The PDK used here is IHP SG13G2 with a modified .lib file: the timing, capacitance and power values were changed, while the .lef, .gds and wire RC files are unchanged. All results below are for the modified .lib, and differ from what the original PDK gives.

[src/rtl/bram_frame_writer.sv]
// Subsamples an RGB444 pixel stream and writes it into a BRAM frame buffer,
// frame-aligned on frame_done and flagging frames of the wrong size.
module bram_frame_writer #(
   parameter int IMG_W  = 640,
   parameter int IMG_H  = 480,
   parameter int DECIM  = 2,
   parameter int ADDR_W = 17
) (
   input  logic              p_clock,
   input  logic              rst,
   input  logic [11:0]       pixel_data,
   input  logic              pixel_valid,
   input  logic              frame_done,
   output logic              wr_en,
   output logic [ADDR_W-1:0] wr_addr,
   output logic [11:0]       wr_data,
   output logic              frame_ready,
   output logic              frame_err,
   output logic [7:0]        frame_cnt,
   output logic [1:0]        fsm_state
);

   localparam logic [1:0] SYNC    = 2'd0;
   localparam logic [1:0] CAPTURE = 2'd1;
   localparam logic [1:0] CLOSE   = 2'd2;

   localparam int COL_W = $clog2(IMG_W + 1);
   localparam int ROW_W = $clog2(IMG_H + 1);

   localparam logic [COL_W-1:0]  COL_LAST = COL_W'(IMG_W - 1);
   localparam logic [ROW_W-1:0]  ROW_END  = ROW_W'(IMG_H);
   localparam logic [ADDR_W-1:0] PTR_MAX  = ADDR_W'((IMG_W / DECIM) * (IMG_H / DECIM) - 1);

   logic [1:0]        state_q, state_d;
   logic [COL_W-1:0]  col_q, col_d, col_base;
   logic [ROW_W-1:0]  row_q, row_d, row_base;
   logic [ADDR_W-1:0] ptr_q, ptr_d, ptr_base;
   logic              ovr_q, ovr_d, ovr_base;
   logic              wr_en_q, wr_en_d;
   logic [ADDR_W-1:0] wr_addr_q, wr_addr_d;
   logic [11:0]       wr_data_q, wr_data_d;
   logic              frame_ready_q, frame_ready_d;
   logic              frame_err_q, frame_err_d;
   logic [7:0]        frame_cnt_q, frame_cnt_d;
   logic              pix_en;
   logic              accept;

   always_comb begin
      state_d       = state_q;
      wr_en_d       = 1'b0;
      wr_addr_d     = wr_addr_q;
      wr_data_d     = wr_data_q;
      frame_ready_d = 1'b0;
      frame_err_d   = frame_err_q;
      frame_cnt_d   = frame_cnt_q;
      accept        = 1'b0;

      case (state_q)
         SYNC: begin
            if (frame_done) state_d = CAPTURE;
         end
         CAPTURE: begin
            if (frame_done) state_d = CLOSE;
         end
         CLOSE: begin
            state_d = CAPTURE;
            if (row_q == ROW_END && col_q == '0 && !ovr_q) begin
               frame_ready_d = 1'b1;
               frame_cnt_d   = frame_cnt_q + 8'd1;
            end else begin
               frame_err_d = 1'b1;
            end
         end
         default: state_d = SYNC;
      endcase

      // The CLOSE cycle clears the frame counters, but a pixel arriving in
      // that same cycle already belongs to the next frame.
      if (state_q == CLOSE) begin
         col_base = '0;
         row_base = '0;
         ptr_base = '0;
         ovr_base = 1'b0;
      end else begin
         col_base = col_q;
         row_base = row_q;
         ptr_base = ptr_q;
         ovr_base = ovr_q;
      end

      col_d  = col_base;
      row_d  = row_base;
      ptr_d  = ptr_base;
      ovr_d  = ovr_base;
      pix_en = pixel_valid && (state_q == CAPTURE || state_q == CLOSE);

      if (pix_en) begin
         accept = (DECIM == 1 || (!col_base[0] && !row_base[0]))
                  && (row_base < ROW_END) && (ptr_base <= PTR_MAX);
         if (row_base >= ROW_END) ovr_d = 1'b1;
         if (accept) begin
            wr_en_d   = 1'b1;
            wr_addr_d = ptr_base;
            wr_data_d = pixel_data;
            ptr_d     = ptr_base + ADDR_W'(1);
         end
         // Row saturates at IMG_H; anything beyond is already an overrun.
         if (col_base == COL_LAST) begin
            col_d = '0;
            if (row_base != ROW_END) row_d = row_base + ROW_W'(1);
         end else begin
            col_d = col_base + COL_W'(1);
         end
      end
   end

   always_ff @(posedge p_clock) begin
      if (rst) begin
         state_q       <= SYNC;
         col_q         <= '0;
         row_q         <= '0;
         ptr_q         <= '0;
         ovr_q         <= 1'b0;
         wr_en_q       <= 1'b0;
         wr_addr_q     <= '0;
         wr_data_q     <= '0;
         frame_ready_q <= 1'b0;
         frame_err_q   <= 1'b0;
         frame_cnt_q   <= '0;
      end else begin
         state_q       <= state_d;
         col_q         <= col_d;
         row_q         <= row_d;
         ptr_q         <= ptr_d;
         ovr_q         <= ovr_d;
         wr_en_q       <= wr_en_d;
         wr_addr_q     <= wr_addr_d;
         wr_data_q     <= wr_data_d;
         frame_ready_q <= frame_ready_d;
         frame_err_q   <= frame_err_d;
         frame_cnt_q   <= frame_cnt_d;
      end
   end

   assign wr_en       = wr_en_q;
   assign wr_addr     = wr_addr_q;
   assign wr_data     = wr_data_q;
   assign frame_ready = frame_ready_q;
   assign frame_err   = frame_err_q;
   assign frame_cnt   = frame_cnt_q;
   assign fsm_state   = state_q;

endmodule

[config.mk]
export PLATFORM = ihp-sg13g2
export DESIGN_NAME = bram_frame_writer
export DESIGN_NICKNAME = d
export VERILOG_FILES = /design/src/rtl/bram_frame_writer.sv
export SDC_FILE = /design/constraint.sdc
export NUM_CORES = 1
export LEC_CHECK = 0
export BUFFER_PORTS_ARGS = -buffer_cell sg13g2_buf_1
export CORE_ASPECT_RATIO = 1.5
export CORE_MARGIN = 24
export CORE_UTILIZATION = 30
export CTS_CLUSTER_SIZE = 8
export DETAILED_ROUTE_END_ITERATION = 6
export LIB_FILES = /design/modified/sg13g2_stdcell_typ_1p20V_25C.lib
export MAX_ROUTING_LAYER = Metal4
export PLACE_DENSITY = 0.48
export RECOVER_POWER = 25
export SYNTH_ARGS = -nofsm -noshare
export SYNTH_HDL_FRONTEND = slang
export SYNTH_SLANG_ARGS = --single-unit
[constraint.sdc]
create_clock -name p_clock -period 1.6 [get_ports p_clock]
set_clock_uncertainty 0.15 [all_clocks]
set_input_delay 0.24 -clock p_clock [delete_from_list [all_inputs] [get_ports p_clock]]
set_output_delay 0.24 -clock p_clock [all_outputs]
set_load 0.005 [all_outputs]
[ihp-sg13g2_excerpts/config.mk]
# Excerpt of ihp-sg13g2/config.mk
# The design's config.mk overrides what is set with ?=.
export DONT_USE_CELLS += \
sg13g2_lgcp_1 \
sg13g2_sighold \
sg13g2_slgcp_1 \
sg13g2_dfrbp_2
export IO_PLACER_V ?= Metal2
export IO_PLACER_H ?= Metal3
export CORE_MARGIN ?= 17.5
export PLACE_DENSITY ?= 0.65
export MIN_ROUTING_LAYER    ?= Metal2
export MAX_ROUTING_LAYER    ?= Metal5
[ihp-sg13g2_excerpts/tech.lef]
# Excerpt of ihp-sg13g2/lef/sg13g2_tech.lef
LAYER Metal2
  TYPE ROUTING ;
  DIRECTION VERTICAL ;
  PITCH 0.48 ;
  WIDTH 0.20 ;
END Metal2
LAYER Metal3
  TYPE ROUTING ;
  DIRECTION HORIZONTAL ;
  PITCH 0.42 ;
  WIDTH 0.20 ;
END Metal3
LAYER Metal4
  TYPE ROUTING ;
  DIRECTION VERTICAL ;
  PITCH 0.48 ;
  WIDTH 0.20 ;
END Metal4
LAYER Metal5
  TYPE ROUTING ;
  DIRECTION HORIZONTAL ;
  PITCH 0.42 ;
  WIDTH 0.20 ;
END Metal5
# Excerpt of ihp-sg13g2/lef/sg13g2_stdcell.lef
SITE CoreSite
  CLASS CORE ;
  SIZE 0.48 BY 3.78 ;
END CoreSite
[ihp-sg13g2_excerpts/setRC.tcl]
# Excerpt of ihp-sg13g2/setRC.tcl
# Resistance in kohm and capacitance in pF, per um of wire. Final timing uses extracted values instead.
set_layer_rc -layer Metal2 -resistance 2.53519E-03 -capacitance 1.69121E-04
set_layer_rc -layer Metal3 -resistance 1.54329E-03 -capacitance 1.82832E-04
set_layer_rc -layer Metal4 -resistance 6.31424E-04 -capacitance 1.66454E-04
set_layer_rc -layer Metal5 -resistance 6.84051E-04 -capacitance 8.57431E-05
set_wire_rc -signal -resistance 2.07259E-03 -capacitance 1.73072E-04
set_wire_rc -clock -resistance 2.48603E-03 -capacitance 1.44812E-04
[ihp-sg13g2_excerpts/modified/cells.lib]
/* Modified .lib (not the original IHP SG13G2 values) */
/* An excerpt, not the whole library; the values are the modified ones that the flow read. Cells:
   for some kinds of gate, the type with the most instances after synthesis of run 1. It also covers
   part of the worst setup path after layout of run 1. Delay tables are given for some arcs of that
   path, cut to the rows and columns near its slews and loads. Of an arc's conditions, only those
   that set its delay on the path are kept. Further tables are examples, with their first few index
   points only. Other cells, attributes and tables are omitted. */
/* /design/modified/sg13g2_stdcell_typ_1p20V_25C.lib (modified) */
library (sg13g2_stdcell_typ_1p20V_25C) {
  delay_model : table_lookup;
  capacitive_load_unit (1,pf);
  leakage_power_unit : "1pW";
  time_unit : "1ns";
  voltage_unit : "1V";
  input_threshold_pct_fall : 50;
  input_threshold_pct_rise : 50;
  nom_voltage : 1.2;
  output_threshold_pct_fall : 50;
  output_threshold_pct_rise : 50;
  slew_lower_threshold_pct_fall : 20;
  slew_lower_threshold_pct_rise : 20;
  slew_upper_threshold_pct_fall : 80;
  slew_upper_threshold_pct_rise : 80;
  power_lut_template (POWER_7x7ds1) {
    variable_1 : input_transition_time;
    variable_2 : total_output_net_capacitance;
  }
  lu_table_template (TIMING_DELAY_7x7ds1) {
    variable_1 : input_net_transition;
    variable_2 : total_output_net_capacitance;
  }
  power_lut_template (passive_POWER_7x1ds1) {
    variable_1 : input_transition_time;
  }
  cell (sg13g2_a21oi_1) {
    area : 9.072;
    cell_leakage_power : 100.74;
    pin (Y) {
      direction : "output";
      function : "!((A1*A2)+B1)";
      internal_power () {
        related_pin : "B1";
        rise_power (POWER_7x7ds1) {
          index_1 ("0.0186, 0.0966, 0.174");
          index_2 ("0.001, 0.0234");
          values ( \
            "0.00171973, 0.00206285", \
            "0.00167415, 0.00187201", \
            "0.00179224, 0.00181331" \
          );
        }
      }
    }
    pin (A1) {
      direction : "input";
      capacitance : 0.00232072;
    }
    pin (A2) {
      direction : "input";
      capacitance : 0.00234811;
    }
    pin (B1) {
      direction : "input";
      capacitance : 0.00221628;
    }
  }
  cell (sg13g2_a221oi_1) {
    area : 14.5152;
    pin (Y) {
      direction : "output";
      function : "!((A1*A2)+(B1*B2)+C1)";
      timing () {
        related_pin : "A2";
        timing_sense : negative_unate;
        timing_type : combinational;
        when : "(A1 * B1 * !B2 * !C1)";
        cell_rise (TIMING_DELAY_7x7ds1) {
          index_1 ("0.0966, 0.174");
          index_2 ("0.001, 0.0234");
          values ( \
            "0.0923106, 0.216878", \
            "0.105059, 0.231398" \
          );
        }
      }
    }
    pin (A1) {
      direction : "input";
      capacitance : 0.00228424;
    }
    pin (A2) {
      direction : "input";
      capacitance : 0.0023119;
    }
    pin (B1) {
      direction : "input";
      capacitance : 0.00225189;
    }
    pin (B2) {
      direction : "input";
      capacitance : 0.00232585;
    }
    pin (C1) {
      direction : "input";
      capacitance : 0.00219904;
    }
  }
  cell (sg13g2_and2_1) {
    area : 9.072;
    cell_leakage_power : 173.389;
    pin (X) {
      direction : "output";
      function : "(A*B)";
    }
    pin (A) {
      direction : "input";
      capacitance : 0.00203405;
    }
    pin (B) {
      direction : "input";
      capacitance : 0.0020289;
    }
  }
  cell (sg13g2_and4_1) {
    area : 14.5152;
    pin (X) {
      direction : "output";
      function : "(A*B*C*D)";
      timing () {
        related_pin : "D";
        timing_sense : positive_unate;
        timing_type : combinational;
        cell_fall (TIMING_DELAY_7x7ds1) {
          index_1 ("0.0186, 0.0966");
          index_2 ("0.001, 0.0234, 0.039");
          values ( \
            "0.0649411, 0.116332, 0.146971", \
            "0.0992681, 0.151082, 0.181738" \
          );
        }
      }
    }
    pin (A) {
      direction : "input";
      capacitance : 0.00189582;
    }
    pin (B) {
      direction : "input";
      capacitance : 0.00199663;
    }
    pin (C) {
      direction : "input";
      capacitance : 0.00199295;
    }
    pin (D) {
      direction : "input";
      capacitance : 0.00199932;
    }
  }
  cell (sg13g2_buf_1) {
    area : 7.2576;
    cell_leakage_power : 78.3251;
    pin (X) {
      direction : "output";
      function : "A";
    }
    pin (A) {
      direction : "input";
      capacitance : 0.00233129;
    }
  }
  cell (sg13g2_buf_8) {
    area : 23.5872;
    pin (X) {
      direction : "output";
      function : "A";
      timing () {
        related_pin : "A";
        timing_sense : positive_unate;
        timing_type : combinational;
        cell_rise (TIMING_DELAY_7x7ds1) {
          index_1 ("0.0966, 0.174");
          index_2 ("0.001, 0.1872, 0.312");
          values ( \
            "0.0824371, 0.147572, 0.186043", \
            "0.104083, 0.170945, 0.209334" \
          );
        }
      }
    }
    pin (A) {
      direction : "input";
      capacitance : 0.00882275;
    }
  }
  cell (sg13g2_dfrbpq_1) {
    area : 48.9888;
    cell_leakage_power : 331.835;
    pin (Q) {
      direction : "output";
      function : "IQ";
      timing () {
        related_pin : "CLK";
        timing_sense : non_unate;
        timing_type : rising_edge;
        cell_fall (TIMING_DELAY_7x7ds1) {
          index_1 ("0.0186, 0.0966, 0.174");
          index_2 ("0.001, 0.0234, 0.039");
          values ( \
            "0.118799, 0.161021, 0.187673", \
            "0.147758, 0.190077, 0.216834", \
            "0.167226, 0.209522, 0.236251" \
          );
        }
      }
    }
    pin (CLK) {
      direction : "input";
      capacitance : 0.00254811;
      internal_power () {
        rise_power (passive_POWER_7x1ds1) {
          index_1 ("0.0186, 0.0966, 0.174");
          values ( \
            "0.0111573, 0.0107671, 0.0107938" \
          );
        }
      }
    }
    pin (D) {
      direction : "input";
      capacitance : 0.00130605;
    }
    pin (RESET_B) {
      direction : "input";
      capacitance : 0.00467973;
    }
    ff (IQ,IQN) {
      clear : "RESET_B'";
      clocked_on : "CLK";
      next_state : "D";
    }
  }
  cell (sg13g2_inv_1) {
    area : 5.4432;
    cell_leakage_power : 58.593;
    pin (Y) {
      direction : "output";
      function : "!(A)";
      timing () {
        related_pin : "A";
        timing_sense : negative_unate;
        timing_type : combinational;
        cell_rise (TIMING_DELAY_7x7ds1) {
          index_1 ("0.0186, 0.0966");
          index_2 ("0.001, 0.0234, 0.039");
          values ( \
            "0.0148066, 0.0611258, 0.0922586", \
            "0.02868, 0.0917129, 0.124086" \
          );
        }
      }
    }
    pin (A) {
      direction : "input";
      capacitance : 0.00275275;
    }
  }
  cell (sg13g2_mux2_1) {
    area : 18.144;
    cell_leakage_power : 177.364;
    pin (X) {
      direction : "output";
      function : "(!S*A0)+(S*A1)";
      timing () {
        related_pin : "S";
        timing_sense : negative_unate;
        timing_type : combinational;
        when : "(A0 * !A1)";
        cell_rise (TIMING_DELAY_7x7ds1) {
          index_1 ("0.0186, 0.0966");
          index_2 ("0.001, 0.0234");
          values ( \
            "0.11094, 0.177412", \
            "0.142908, 0.209481" \
          );
        }
      }
    }
    pin (A0) {
      direction : "input";
      capacitance : 0.00297519;
    }
    pin (A1) {
      direction : "input";
      capacitance : 0.00308653;
    }
    pin (S) {
      direction : "input";
      capacitance : 0.00540383;
    }
  }
  cell (sg13g2_nand2_1) {
    area : 7.2576;
    cell_leakage_power : 81.2456;
    pin (Y) {
      direction : "output";
      function : "!(A*B)";
    }
    pin (A) {
      direction : "input";
      capacitance : 0.00337654;
    }
    pin (B) {
      direction : "input";
      capacitance : 0.0034844;
    }
  }
  cell (sg13g2_nand4_1) {
    area : 10.8864;
    pin (Y) {
      direction : "output";
      function : "!(A*B*C*D)";
      timing () {
        related_pin : "B";
        timing_sense : negative_unate;
        timing_type : combinational;
        cell_fall (TIMING_DELAY_7x7ds1) {
          index_1 ("0.0186, 0.0966");
          index_2 ("0.001, 0.0234");
          values ( \
            "0.0420217, 0.147027", \
            "0.0572917, 0.165923" \
          );
        }
      }
    }
    pin (A) {
      direction : "input";
      capacitance : 0.00335911;
    }
    pin (B) {
      direction : "input";
      capacitance : 0.0035221;
    }
    pin (C) {
      direction : "input";
      capacitance : 0.00354401;
    }
    pin (D) {
      direction : "input";
      capacitance : 0.00350923;
    }
  }
  cell (sg13g2_nor2_1) {
    area : 7.2576;
    cell_leakage_power : 75.4604;
    pin (Y) {
      direction : "output";
      function : "!(A+B)";
      timing () {
        related_pin : "A";
        timing_sense : negative_unate;
        timing_type : combinational;
        cell_rise (TIMING_DELAY_7x7ds1) {
          index_1 ("0.0186, 0.0966");
          index_2 ("0.001, 0.0234");
          values ( \
            "0.04027, 0.166", \
            "0.0629862, 0.195878" \
          );
        }
      }
      internal_power () {
        related_pin : "B";
        rise_power (POWER_7x7ds1) {
          index_1 ("0.0186, 0.0966, 0.174");
          index_2 ("0.001, 0.0234");
          values ( \
            "0.00171762, 0.00203889", \
            "0.00165348, 0.00184412", \
            "0.00177197, 0.00182711" \
          );
        }
      }
    }
    pin (A) {
      direction : "input";
      capacitance : 0.00243254;
    }
    pin (B) {
      direction : "input";
      capacitance : 0.00233525;
    }
  }
  cell (sg13g2_o21ai_1) {
    area : 9.072;
    cell_leakage_power : 122.841;
    pin (Y) {
      direction : "output";
      function : "!((A1+A2)*B1)";
      timing () {
        related_pin : "A1";
        timing_sense : negative_unate;
        timing_type : combinational;
        cell_rise (TIMING_DELAY_7x7ds1) {
          index_1 ("0.0186, 0.0966");
          index_2 ("0.001, 0.0234, 0.039");
          values ( \
            "0.05481, 0.183374, 0.271407", \
            "0.0781856, 0.209946, 0.298211" \
          );
        }
      }
    }
    pin (A1) {
      direction : "input";
      capacitance : 0.00337155;
    }
    pin (A2) {
      direction : "input";
      capacitance : 0.0033406;
    }
    pin (B1) {
      direction : "input";
      capacitance : 0.00320963;
    }
  }
  cell (sg13g2_or3_1) {
    area : 12.7008;
    cell_leakage_power : 82.9076;
    pin (X) {
      direction : "output";
      function : "(A+B+C)";
    }
    pin (A) {
      direction : "input";
      capacitance : 0.00204944;
    }
    pin (B) {
      direction : "input";
      capacitance : 0.00199683;
    }
    pin (C) {
      direction : "input";
      capacitance : 0.00189843;
    }
  }
  cell (sg13g2_or4_1) {
    area : 14.5152;
    pin (X) {
      direction : "output";
      function : "(A+B+C+D)";
      timing () {
        related_pin : "C";
        timing_sense : positive_unate;
        timing_type : combinational;
        cell_fall (TIMING_DELAY_7x7ds1) {
          index_1 ("0.0186, 0.0966");
          index_2 ("0.0234, 0.039, 0.0648");
          values ( \
            "0.278165, 0.324139, 0.392248", \
            "0.307057, 0.352845, 0.420693" \
          );
        }
      }
    }
    pin (A) {
      direction : "input";
      capacitance : 0.0020444;
    }
    pin (B) {
      direction : "input";
      capacitance : 0.00197275;
    }
    pin (C) {
      direction : "input";
      capacitance : 0.00194687;
    }
    pin (D) {
      direction : "input";
      capacitance : 0.00188201;
    }
  }
  cell (sg13g2_tiehi) {
    area : 7.2576;
    cell_leakage_power : 42.3883;
    pin (L_HI) {
      direction : "output";
      function : "1";
    }
  }
  cell (sg13g2_xnor2_1) {
    area : 14.5152;
    cell_leakage_power : 249.302;
    pin (Y) {
      direction : "output";
      function : "!(A^B)";
      timing () {
        related_pin : "A";
        timing_sense : non_unate;
        timing_type : combinational;
        cell_rise (TIMING_DELAY_7x7ds1) {
          index_1 ("0.0186, 0.0966, 0.174");
          index_2 ("0.001, 0.0234");
          values ( \
            "0.042429, 0.145404", \
            "0.0639115, 0.170495", \
            "0.0772568, 0.192166" \
          );
        }
      }
    }
    pin (A) {
      direction : "input";
      capacitance : 0.00483474;
    }
    pin (B) {
      direction : "input";
      capacitance : 0.00437595;
    }
  }
}
The following results are with the modified .lib, not the original.
Word-level counts from Yosys, hierarchy flattened --
Cells that the tools add are included.
Storage, ports and cells: output and inout port bits 42, input port bits 16, bits in registers 79, word-level logic and storage cells 64, bits in latches 0, bits in writable memories 0, memories kept 0, ROM bits 0
Cells by class: add/sub/neg operators 4, eq/ne operators 7, shift-type cells 0, mux-type cells 18, bitwise logic cells 3, divide/modulo/power cells 0, reduce and logical (&&, ||, !) cells 18, order comparisons 3, $mul 0
Operator list (number):
- 17-bit 2-to-1 mux | 3
- 9-bit 2-to-1 mux | 4
- 10-bit 2-to-1 mux | 3
- 17-bit by 1-bit adder with 17-bit output, second input constant | 1
- 17-bit less-or-equal comparator, second input constant | 1
- 10-bit by 1-bit adder with 10-bit output, second input constant | 1
- 10-bit == test, second input constant | 1
- 10-bit zero test | 1
- 9-bit by 1-bit adder with 9-bit output, second input constant | 1
- 9-bit == test, second input constant | 1
- 9-bit >= comparator, second input constant | 1
- 9-bit < comparator, second input constant | 1
- 9-bit != test, second input constant | 1
- 8-bit by 1-bit adder with 8-bit output, second input constant | 1
- 2-bit AND reduction | 4
- 1-bit logical AND | 6
- 2-bit one-hot mux with 3 select lines | 1
- 1-bit 2-to-1 mux | 5
- 2-bit 2-to-1 mux | 2
- 2-bit != test, second input constant | 2
- 2-bit OR reduction | 2
- 1-bit zero test | 3
- 1-bit inverter | 3
- 2-bit by 1-bit == test with 1-bit output, second input constant | 1
- 3 further kinds | 3

Logic depth before layout (Yosys ltp) --
Gate-level depths: netlist of run 1.
word-level depth 8, mapped depth 10

Worst setup path after synthesis of run 1 --
OpenSTA, ideal clock, no wires.
path kind register -> register, start register row_q[6], end register ptr_q[11], library setup time 0.090 ns, stages on the path, launching flop included 10, data arrival time 1.012 ns, path slack 0.347 ns, cells stage by stage dfrbpq_1 -> and4_1 -> buf_4 -> or4_1 -> buf_4 -> a221oi_1 -> buf_4 -> buf_16 -> nand4_1 -> mux2_1
Between the ends: word-level cells in the longest chain between the ends 6
RTL lines:
- from (decl) | line 36 | logic [ROW_W-1:0] row_q, row_d, row_base;
- from (signal assigned) | line 133 | row_q <= row_d;
- 9-bit 2-to-1 mux | line 79 | if (state_q == CLOSE) begin
- 9-bit < comparator | line 99 | && (row_base < ROW_END) && (ptr_base <= PTR_MAX);
- 1-bit logical AND (2 in series) | line 99
- 17-bit 2-to-1 mux | line 101 | if (accept) begin
- 17-bit 2-to-1 mux | line 97 | if (pix_en) begin
- to (signal assigned) | line 134 | ptr_q <= ptr_d;
- to (decl) | line 37 | logic [ADDR_W-1:0] ptr_q, ptr_d, ptr_base;
Every way passes these cells. A chain may end at the register's enable or synchronous reset.

Worst setup path after layout of run 1 --
Same ends and word-level chain as after synthesis.

Use of the excerpt's cells after synthesis of run 1 --
Instances and area:
- dfrbpq_1 | number 79, area of all instances 3870.1 um^2
- nor2_1 | number 42, area of all instances 304.8 um^2
- nand2_1 | number 39, area of all instances 283.0 um^2
- a21oi_1 | number 37, area of all instances 335.7 um^2
- inv_1 | number 29, area of all instances 157.9 um^2
- buf_1 | number 20, area of all instances 145.2 um^2
- o21ai_1 | number 15, area of all instances 136.1 um^2
- and2_1 | number 14, area of all instances 127.0 um^2
- mux2_1 | number 10, area of all instances 181.4 um^2
- xnor2_1 | number 10, area of all instances 145.2 um^2
- nand4_1 | number 9, area of all instances 98.0 um^2
- and4_1 | number 7, area of all instances 101.6 um^2
- or3_1 | number 5, area of all instances 63.5 um^2
- or4_1 | number 3, area of all instances 43.5 um^2
- buf_8 | number 2, area of all instances 47.2 um^2
- a221oi_1 | number 1, area of all instances 14.5 um^2
- tiehi | number 1, area of all instances 7.3 um^2
- types not in the excerpt (15) | number 150, area of all instances 1612.8 um^2
- total | number 473, area of all instances 7674.7 um^2

Worst setup path after layout of run 1, arc by arc --
Extracted parasitics: loads include the wires, and delays are computed at the effective capacitance, not at the whole load.
Start of the path: path kind register -> register, launch clock arrival 0.2513 ns
Arcs:
- dfrbpq_1 | timing arc CLK->Q, edges rise->fall, wire delay to the input 0.0000 ns, slew at the input 0.0228 ns, fanout 4, output load 0.0193 pF, arc delay 0.1547 ns, output arrival 0.4061 ns
- and4_1 | timing arc D->X, edges fall->fall, wire delay to the input 0.0002 ns, slew at the input 0.0516 ns, fanout 2, output load 0.0092 pF, arc delay 0.0982 ns, output arrival 0.5044 ns
- or4_1 | timing arc C->X, edges fall->fall, wire delay to the input 0.0001 ns, slew at the input 0.0354 ns, fanout 7, output load 0.0240 pF, arc delay 0.2860 ns, output arrival 0.7906 ns
- a221oi_1 | timing arc A2->Y, edges fall->rise, wire delay to the input 0.0002 ns, slew at the input 0.1162 ns, fanout 1, output load 0.0104 pF, arc delay 0.1480 ns, output arrival 0.9388 ns
- buf_8 | timing arc A->X, edges rise->rise, wire delay to the input 0.0001 ns, slew at the input 0.1193 ns, fanout 8, output load 0.0348 pF, arc delay 0.1006 ns, output arrival 1.0395 ns
- buf_1 | timing arc A->X, edges rise->rise, wire delay to the input 0.0004 ns, slew at the input 0.0300 ns, fanout 6, output load 0.0244 pF, arc delay 0.1081 ns, output arrival 1.1480 ns
- nand4_1 | timing arc B->Y, edges rise->fall, wire delay to the input 0.0001 ns, slew at the input 0.0928 ns, fanout 1, output load 0.0078 pF, arc delay 0.0894 ns, output arrival 1.2376 ns
- mux2_1 | timing arc S->X, edges fall->rise, wire delay to the input 0.0001 ns, slew at the input 0.0727 ns, fanout 1, output load 0.0020 pF, arc delay 0.1360 ns, output arrival 1.3737 ns
End of the path: data arrival time 1.3737 ns, required time 1.6173 ns, path slack 0.2436 ns

The following results are with the modified .lib, not the original.
==> flow_summary.yaml, run 1 <==
setup_path:
  worst-endpoint-arrival_ns: 1.37
  r2r_slack_ns: 0.24
  cp_slowest_stage_delay_ns: 0.29
  required_ns: 1.62
  cp-start-kind: "flip-flop"
  crit_path_end_kind: "flip-flop"
  worstSetupPathType: "flip-flop to flip-flop"
  slowest_stage: "or4_1"
  critPathMaxFanout: 8
  critical_path.cell_chain: "and4_1 -> or4_1 -> a221oi_1 -> buf_8 -> buf_1 -> nand4_1 -> mux2_1"
clock_tree:
  cts.repair_timing.setup_buffer_count: 0
  cts_tree: "built"
  post_cts_resized: 0
  max-clock-path-buffers: 2
  worst_setup_hold_path_clk_slew_ns: 0.02
  cts_hold_repair.buffers: 13
  sinks_on_the_clock_net: 79
  htree_num_levels: 4
  clkLatencyLatePin_ns: 0.26
  cts_buffer_count: 17
  ctsRootBufferMaster: "buf_8"
placed_design:
  placement.cell_area_um2: 8559
  dp.cells: 612
  port_buffers: 57
  dp_hpwl_mm: 11.57
  routabilityCongestion: 0.5900
synthesis:
  synth_cells: 473
  netlist_area_um2: 7675
  synth_area_per_cell_um2: 16.23
  ys_seq_area_share_pct: 50.43
  synth-seq-cells: 79
  synth.lib_cells_used.distinct: 32
  ys.warnings.count: 1
layout:
  num-fill-cells: 1638
  layout.cells.most_common_list: "buf_1 (98), dfrbpq_1 (79), tiehi (79), nor2_1 (42), nand2_1 (39)"
  diodes_inserted: 0
  layout.nets: 660
  register_area_um2: 3870
  final_instance_area_um2: 9529
  layout-area-overhead-vs-synth_pct: 24.16
  post_route_cells_drive_above_1_share_pct: 3.421
  most_common_library_cell_in_the_layout_ignoring_fill_and_taps: "buf_1"
  instances_no_fill: 643
  multi_input_comb_area_um2: 3213
die:
  floorplan.rows: 51
  floorplan.die_area_um2: 43560
  tap_cells: 0
  floorplan.initialDensity_pct: 30.49
  horizontal_die_dimension_um: 178.6
  chipHeight_um: 243.9
  ios: 58
  floorplan.core_area_um2: 25170
route:
  drtIter0Drc: 137
  route.detailed.drc: 0
  vias_per_cell: 5.453
  num_vias: 3506
  wl_mm: 14.62
  dr.pass1.iters: 4
  routedWlPerCell_um: 22.74
  detail-route-antenna-nets: 0
sta:
  post_layout_min_period_ns: 1.356
  drv_fanout: 1
  timing_max_transition_violations_final: 0
  setup_violations: 0
  rsz0062_at_grt: "no"
  worst_hold_check_slack_ns: 0.05667
  achievable-frequency_ghz: 0.7372
  final.period_utilization_pct: 84.78
  timing.final.hold_violations: 0
  setup_tns_ns: 0
  tightestPinTransition_ns: 0.3135
  maxSlewHeadroom_pct: 87.50
global_route:
  grt_pass1_wl_mm: 23.14
  first_global_vias: 3558
  gr-usage-all-layers_pct: 6.537
  grt_start_max_net_pins: 17
  grt_overflow_total: 0
  grt_antenna_before_repair: 0
power:
  ir_drop_mv: 4.687
  power.leakage_nw: 743.7
  cellPowerDensity_nw_per_um2: 515.2
outcome:
  status: "complete, but fails checks"
  failed_checks: "fanout limit"
min_path:
  hold_path.class: "flip-flop to flip-flop"
run:
  reported_max_cap_violation_count: 0
-- worst max-delay path, delay by kind of cell, from the launching register on --
| kind | cells | cell delay [ns] |
|---|---|---|
| and+or+nand+nor | 3 | 0.48 |
| buffers and inverters | 2 | 0.21 |
| DFF | 1 | 0.15 |
| AOI/OAI and AO/OA | 1 | 0.15 |
| muxes | 1 | 0.14 |
-- metal layers --
layer,routed length (µm),share of wire (%),global-route usage [%],vias up
Metal1,-,-,-,1932
Metal2,8672,59,12.79,1540
Metal3,5782,40,6.757,34
Metal4,165,1.1,0,0
Metal5,0,0,-,-
-- synthesized netlist by cell type --
cell type  number  area [µm²]
a21o_1         21       266.7
a21oi_1        37       335.7
a221oi_1        1       14.52
a22oi_1         5       54.24
and2_1         14       127.0
and3_1          2       25.40
and4_1          7       101.6
buf_1          20       145.2
buf_16          1       45.36
buf_2           8       72.58
buf_4           8       116.1
buf_8           2       47.17
dfrbpq_1       79        3870
inv_1          29       157.9
mux2_1         10       181.4
nand2_1        39       283.0
nand2b_1       22       199.6
nand3_1        24       217.7
nand3b_1        3       38.10
nand4_1         9       97.98
nor2_1         42       304.8
nor2b_1         8       72.58
nor3_1         26       235.9
nor4_1         15       163.3
nor4_2          2       43.55
o21ai_1        15       136.1
or2_1           2       18.14
or3_1           5       63.50
or4_1           3       43.55
tiehi           1       7.258
xnor2_1        10       145.2
xor2_1          3       43.55
-- sequential cells by signal, summed over array words and instances, names as in the netlist --
| register | cells |
|---|---|
| ovr_q | 1 |
| fsm_state | 2 |
| frame_ready | 1 |
| wr_en | 1 |
| frame_err | 1 |
| row_q | 9 |
| col_q | 10 |
| wr_data | 12 |
| wr_addr | 17 |
| ptr_q | 17 |
| frame_cnt | 8 |
-- stage by stage --
stage                     util [%]  setup WS [ns]  power, mW
final                        37.86         0.2436      4.909
after global routing         37.86         0.1402      5.085
after CTS                    37.86         0.2433      4.977
after detailed placement     34.00         0.2335      2.983
after global placement       34.00         0.2561      2.981
after floorplan                  -         0.3474      2.931
-- kinds of logic after synthesis --
logic type | count (synthesis) | synth area share, %
flip-flops | 79 | 50.43
AND/OR/NAND/NOR | 223 | 26.53
buffers and inverters | 68 | 7.612
AO/OA/AOI/OAI | 79 | 10.52
multiplexers | 10 | 2.364
other | 1 | 0.09456
XOR/XNOR | 13 | 2.459
-- power by group --
group / total, mW / switching, mW / internal, mW
Combinational: 0.215 / 0.133 / 0.0824
Sequential: 2.76 / 0.0161 / 2.75
Clock: 1.93 / 0.626 / 1.31
Total: 4.91 / 0.775 / 4.13
-- area by class of cell --
| class | count | area share [%] |
|---|---|---|
| tie | 79 | 6.017 |
| timing repair buffer | 113 | 10.03 |
| inverter | 29 | 1.657 |
| clock buffer | 18 | 7.959 |
| sequential | 79 | 40.61 |
| multi-input combinational | 325 | 33.72 |
-- final timing paths --
check             cells after the start       from         to
setup reg to reg                      7   row_q[6]  ptr_q[11]
setup / recovery                      7   row_q[6]  ptr_q[11]
hold / removal                        2  frame_err  frame_err
hold reg to reg                       2  frame_err  frame_err
Power figures use the tool's default switching activity.
==> run 2, diff against run 1 <==
Clock period 1.6 ns to 1.35 ns, I/O delays scaled along.
The following results are with the modified .lib, not the original.
==> flow_summary.yaml, run 2 (synthesized netlist as in run 1, its figures left out) <==
placed_design:
  dp.cells: 625
  port_buffers: 57
  routabilityCongestion: 0.5913
  dp_hpwl_mm: 11.60
clock_tree:
  htree_num_levels: 4
  cts_buffer_count: 17
  post_cts_resized: 0
  sinks_on_the_clock_net: 79
  clkLatencyLatePin_ns: 0.26
  cts_hold_repair.buffers: 14
  worst_setup_hold_path_clk_slew_ns: 0.02
  cts.repair_timing.setup_buffer_count: 0
  max-clock-path-buffers: 2
  ctsRootBufferMaster: "buf_8"
  cts_tree: "built"
power:
  netSwitchingPower_mw: 0.9473
  internal_power_consumption_mw: 4.912
  switching_share_pct: 16.17
  power.leakage_nw: 739.0
  power.total_mw: 5.860
  part_of_the_total_power_dissipated_in_sequential_elements_pct: 55.8
  clock_power_share_pct: 39.5
  logic_gate_share_of_total_power_pct: 4.7
  ir_drop_mv: 5.108
  cellPowerDensity_nw_per_um2: 605.0
run:
  reported_max_cap_violation_count: 0
global_route:
  gr-usage-all-layers_pct: 6.758
  grt_overflow_total: 0
  grt_pass1_wl_mm: 23.64
  grt_start_max_net_pins: 17
  grt_antenna_before_repair: 0
  first_global_vias: 3573
route:
  vias_per_cell: 5.359
  routedWlPerCell_um: 22.75
  wirelength_metal2_mm: 8.997
  metal3WireLength_mm: 5.738
  dr.pass1.iters: 5
  detail-route-antenna-nets: 0
  highest_layer: "Metal4"
  wl_mm: 14.95
  num_vias: 3521
  metal4_wirelength_um: 214
  route.detailed.drc: 0
  drtIter0Drc: 154
die:
  tap_cells: 0
  floorplan.rows: 51
  floorplan.die_area_um2: 43560
  chipHeight_um: 243.9
  horizontal_die_dimension_um: 178.6
  ios: 58
  floorplan.initialDensity_pct: 30.49
  floorplan.core_area_um2: 25170
sta:
  timing_max_transition_violations_final: 0
  setup_tns_ns: 0
  drv_fanout: 1
  tightestPinTransition_ns: 0.2875
  worst_hold_check_slack_ns: 0.05675
  final.period_utilization_pct: 93.71
  rsz0062_at_grt: "no"
  setup_violations: 0
  achievable-frequency_ghz: 0.7905
  timing.final.hold_violations: 0
  maxSlewHeadroom_pct: 88.53
  post_layout_min_period_ns: 1.265
layout:
  most_common_library_cell_in_the_layout_ignoring_fill_and_taps: "buf_1"
  final_core_utilization_pct: 38.48
  post_route_cells_drive_above_1_share_pct: 4.262
  layout-area-overhead-vs-synth_pct: 26.19
  diodes_inserted: 0
  instances_no_fill: 657
  layout.cells.most_common_list: "buf_1 (105), dfrbpq_1 (79), tiehi (79), nor2_1 (42), nand2_1 (39)"
  layout.nets: 674
setup_path:
  cp-start-kind: "flip-flop"
  startpoint: "row_q[6]"
  regToRegStartpoint: "row_q[6]"
  critPathMaxFanout: 8
  reg2regPathDepth: 7
  r2r_slack_ns: 0.08
  worst-endpoint-arrival_ns: 1.29
  crit_path_end_kind: "flip-flop"
  crit-reg2reg-capture: "ptr_q[9]"
  worstSetupPathType: "flip-flop to flip-flop"
  required_ns: 1.37
min_path:
  hold_path.class: "flip-flop to flip-flop"
  worst_hold_startpoint: "frame_err"
  worstHoldPathCells: 2
  hold_path_sink: "frame_err"
outcome:
  failed_checks: "fanout limit"
  status: "complete, but fails checks"
[run 2: power by group through the flow]
| stage | sequential (mW) | clock, mW | combinational (mW) |
|---|---|---|---|
| after floorplan | 3.29 | 0 | 0.185 |
| after global placement | 3.29 | 0 | 0.249 |
| after detailed placement | 3.30 | 0 | 0.253 |
| final | 3.27 | 2.32 | 0.274 |
| after global routing | 3.27 | 2.47 | 0.314 |
| after CTS | 3.27 | 2.37 | 0.276 |
[run 2: how the worst max path moves through the flow]
| stage | endpoint | cells after the start | slack, ns |
|---|---|---|---|
| CTS | wr_addr[7] | 8 | 0.08 |
| floorplan | ptr_q[11] | 9 | 0.1 |
| global route | wr_addr[7] | 8 | 0.008 |
| finish | ptr_q[9] | 7 | 0.08 |
| detailed placement | wr_addr[7] | 8 | 0.07 |
| global placement | wr_addr[7] | 8 | 0.09 |
[run 2: stage by stage]
step	worst slack (ns)	instance area, µm²
final	0.08496	9685
after global routing	0.008200	9685
after CTS	0.07900	9685
after detailed placement	0.07455	8698
after global placement	0.08930	8698
after floorplan	0.09739	8241
[run 2: layout make-up]
class	instances	area, µm²
flip-flops and latches	79	3870
repair buffers	127	1112
clock buffers	18	758.4
fillers	1617	15480
tie cells	79	573.4
inverters	29	157.9
multi-input cells	325	3213
[run 2: worst max-delay path: stages, from the launching register on]
cell      delay, ns
dfrbpq_1       0.15
and4_1         0.10
or4_1          0.21
a221oi_1       0.13
buf_8          0.10
buf_2          0.11
nand4_1        0.08
mux2_1         0.13
[run 2: routing by layer]
metal / track usage (%) / vias up
Metal1: - / 1961
Metal2: 13.69 / 1524
Metal4: 0.07280 / 0
Metal5: - / -
Metal3: 6.571 / 36
==> run 3, diff against run 2 <==
Clock period 1.35 ns to 1.56 ns, I/O delays scaled along.
The following results are with the modified .lib, not the original.
==> flow_summary.yaml, run 3 (synthesized netlist as in run 1, its figures left out) <==
outcome:
  status: "complete, but fails checks"
  failed_checks: "fanout limit"
route:
  dr.pass1.iters: 4
  wl_mm: 14.85
  wirelength_metal2_mm: 8.800
  num_vias: 3493
  metal4_wirelength_um: 164
  routedWlPerCell_um: 23.02
  metal3WireLength_mm: 5.881
  vias_per_cell: 5.416
  drtIter0Drc: 183
  detail-route-antenna-nets: 0
  route.detailed.drc: 0
power:
  power.total_mw: 5.041
  power.leakage_nw: 743.8
  cellPowerDensity_nw_per_um2: 528.7
  ir_drop_mv: 3.844
die:
  floorplan.die_area_um2: 43560
  floorplan.core_area_um2: 25170
  floorplan.rows: 51
  floorplan.initialDensity_pct: 30.49
  horizontal_die_dimension_um: 178.6
  chipHeight_um: 243.9
  tap_cells: 0
  ios: 58
setup_path:
  critPathMaxFanout: 8
  worstSetupPathType: "flip-flop to flip-flop"
  required_ns: 1.58
  crit_path_end_kind: "flip-flop"
  worst-endpoint-arrival_ns: 1.36
  cp-start-kind: "flip-flop"
layout:
  layout-area-overhead-vs-synth_pct: 24.23
  layout.nets: 662
  diodes_inserted: 0
  post_route_cells_drive_above_1_share_pct: 3.411
  layout.cells.most_common_list: "buf_1 (100), dfrbpq_1 (79), tiehi (79), nor2_1 (42), nand2_1 (39)"
  most_common_library_cell_in_the_layout_ignoring_fill_and_taps: "buf_1"
  num-fill-cells: 1634
clock_tree:
  ctsRootBufferMaster: "buf_8"
  cts.repair_timing.setup_buffer_count: 0
  htree_num_levels: 4
  cts_buffer_count: 17
  max-clock-path-buffers: 2
  worst_setup_hold_path_clk_slew_ns: 0.02
  cts_tree: "built"
  sinks_on_the_clock_net: 79
  clkLatencyLatePin_ns: 0.26
sta:
  final.period_utilization_pct: 86.02
  setup_violations: 0
  maxSlewHeadroom_pct: 89.76
  worst_hold_check_slack_ns: 0.05566
  post_layout_min_period_ns: 1.342
  drv_fanout: 1
  timing_max_transition_violations_final: 0
  timing.final.hold_violations: 0
  tightestPinTransition_ns: 0.2567
  achievable-frequency_ghz: 0.7452
  rsz0062_at_grt: "no"
  setup_tns_ns: 0
run:
  reported_max_cap_violation_count: 0
placed_design:
  port_buffers: 57
  routabilityCongestion: 0.5902
  dp_hpwl_mm: 11.52
global_route:
  gr-usage-all-layers_pct: 6.622
  grt_pass1_wl_mm: 23.41
  grt_antenna_before_repair: 0
  grt_overflow_total: 0
  grt_start_max_net_pins: 17
  first_global_vias: 3612
min_path:
  hold_path.class: "input pin to flip-flop"
[run 3: cell types whose count changed in the layout (fill, tap and decap cells not counted)]
cell,change
dlygate4sd3_1,-1
buf_8,-3
buf_2,-3
buf_1,-5
[run 3: area by class of cell]
type                    count  area, µm²  share of cell area [%]
flip-flops and latches     79       3870                   40.59
multi-input cells         325       3213                   33.70
clock buffers              18      758.4                   7.954
tie cells                  79      573.4                   6.013
repair buffers            115      961.6                   10.09
inverters                  29      157.9                   1.656
[run 3: worst paths after layout]
check / slack, ns / end / depth (start not counted) / start
setup / recovery: 0.22 / wr_data[4] / 7 / row_q[6]
hold / removal: 0.06 / ptr_q[13] / 3 / rst
setup reg to reg: 0.22 / wr_data[4] / 7 / row_q[6]
hold reg to reg: 0.06 / frame_err / 2 / frame_err
[run 3: per-stage QoR]
stage / instances / cell area [µm²] / util (%) / worst slack [ns]
2_1_floorplan: 551 / 8241 / - / 0.3074
3_3_place_gp: 614 / 8564 / 34.03 / 0.2348
3_5_place_dp: 614 / 8564 / 34.03 / 0.1998
4_1_cts: 645 / 9535 / 37.88 / 0.2072
5_1_grt: 645 / 9535 / 37.88 / 0.1203
6_report: 645 / 9535 / 37.88 / 0.2182
[run 3: layer usage]
layer | up-vias | part of all wire [%] | global-route usage, %
Metal5 | - | 0 | -
Metal4 | 0 | 1.1 | 0
Metal2 | 1535 | 59 | 12.98
Metal3 | 19 | 40 | 6.829
Metal1 | 1939 | - | -
[run 3: power by group]
group | switching, mW | internal, mW
logic | 0.138 | 0.0826
clock network | 0.648 | 1.34
registers | 0.0161 | 2.82
total | 0.802 | 4.24
[run 3: repair_timing]
action / CTS / global route
endpoints found under the hold margin: 13 / 0
hold buffers: 13 / 0
resized for setup: 0 / 0
[run 3: critical path, cell delays in order, from the launching register on]
cell and delay, ns:
dfrbpq_1 0.15, and4_1 0.13, or4_1 0.23, a221oi_1 0.13
buf_1 0.19, buf_1 0.18, nand2b_1 0.06, a21oi_1 0.03
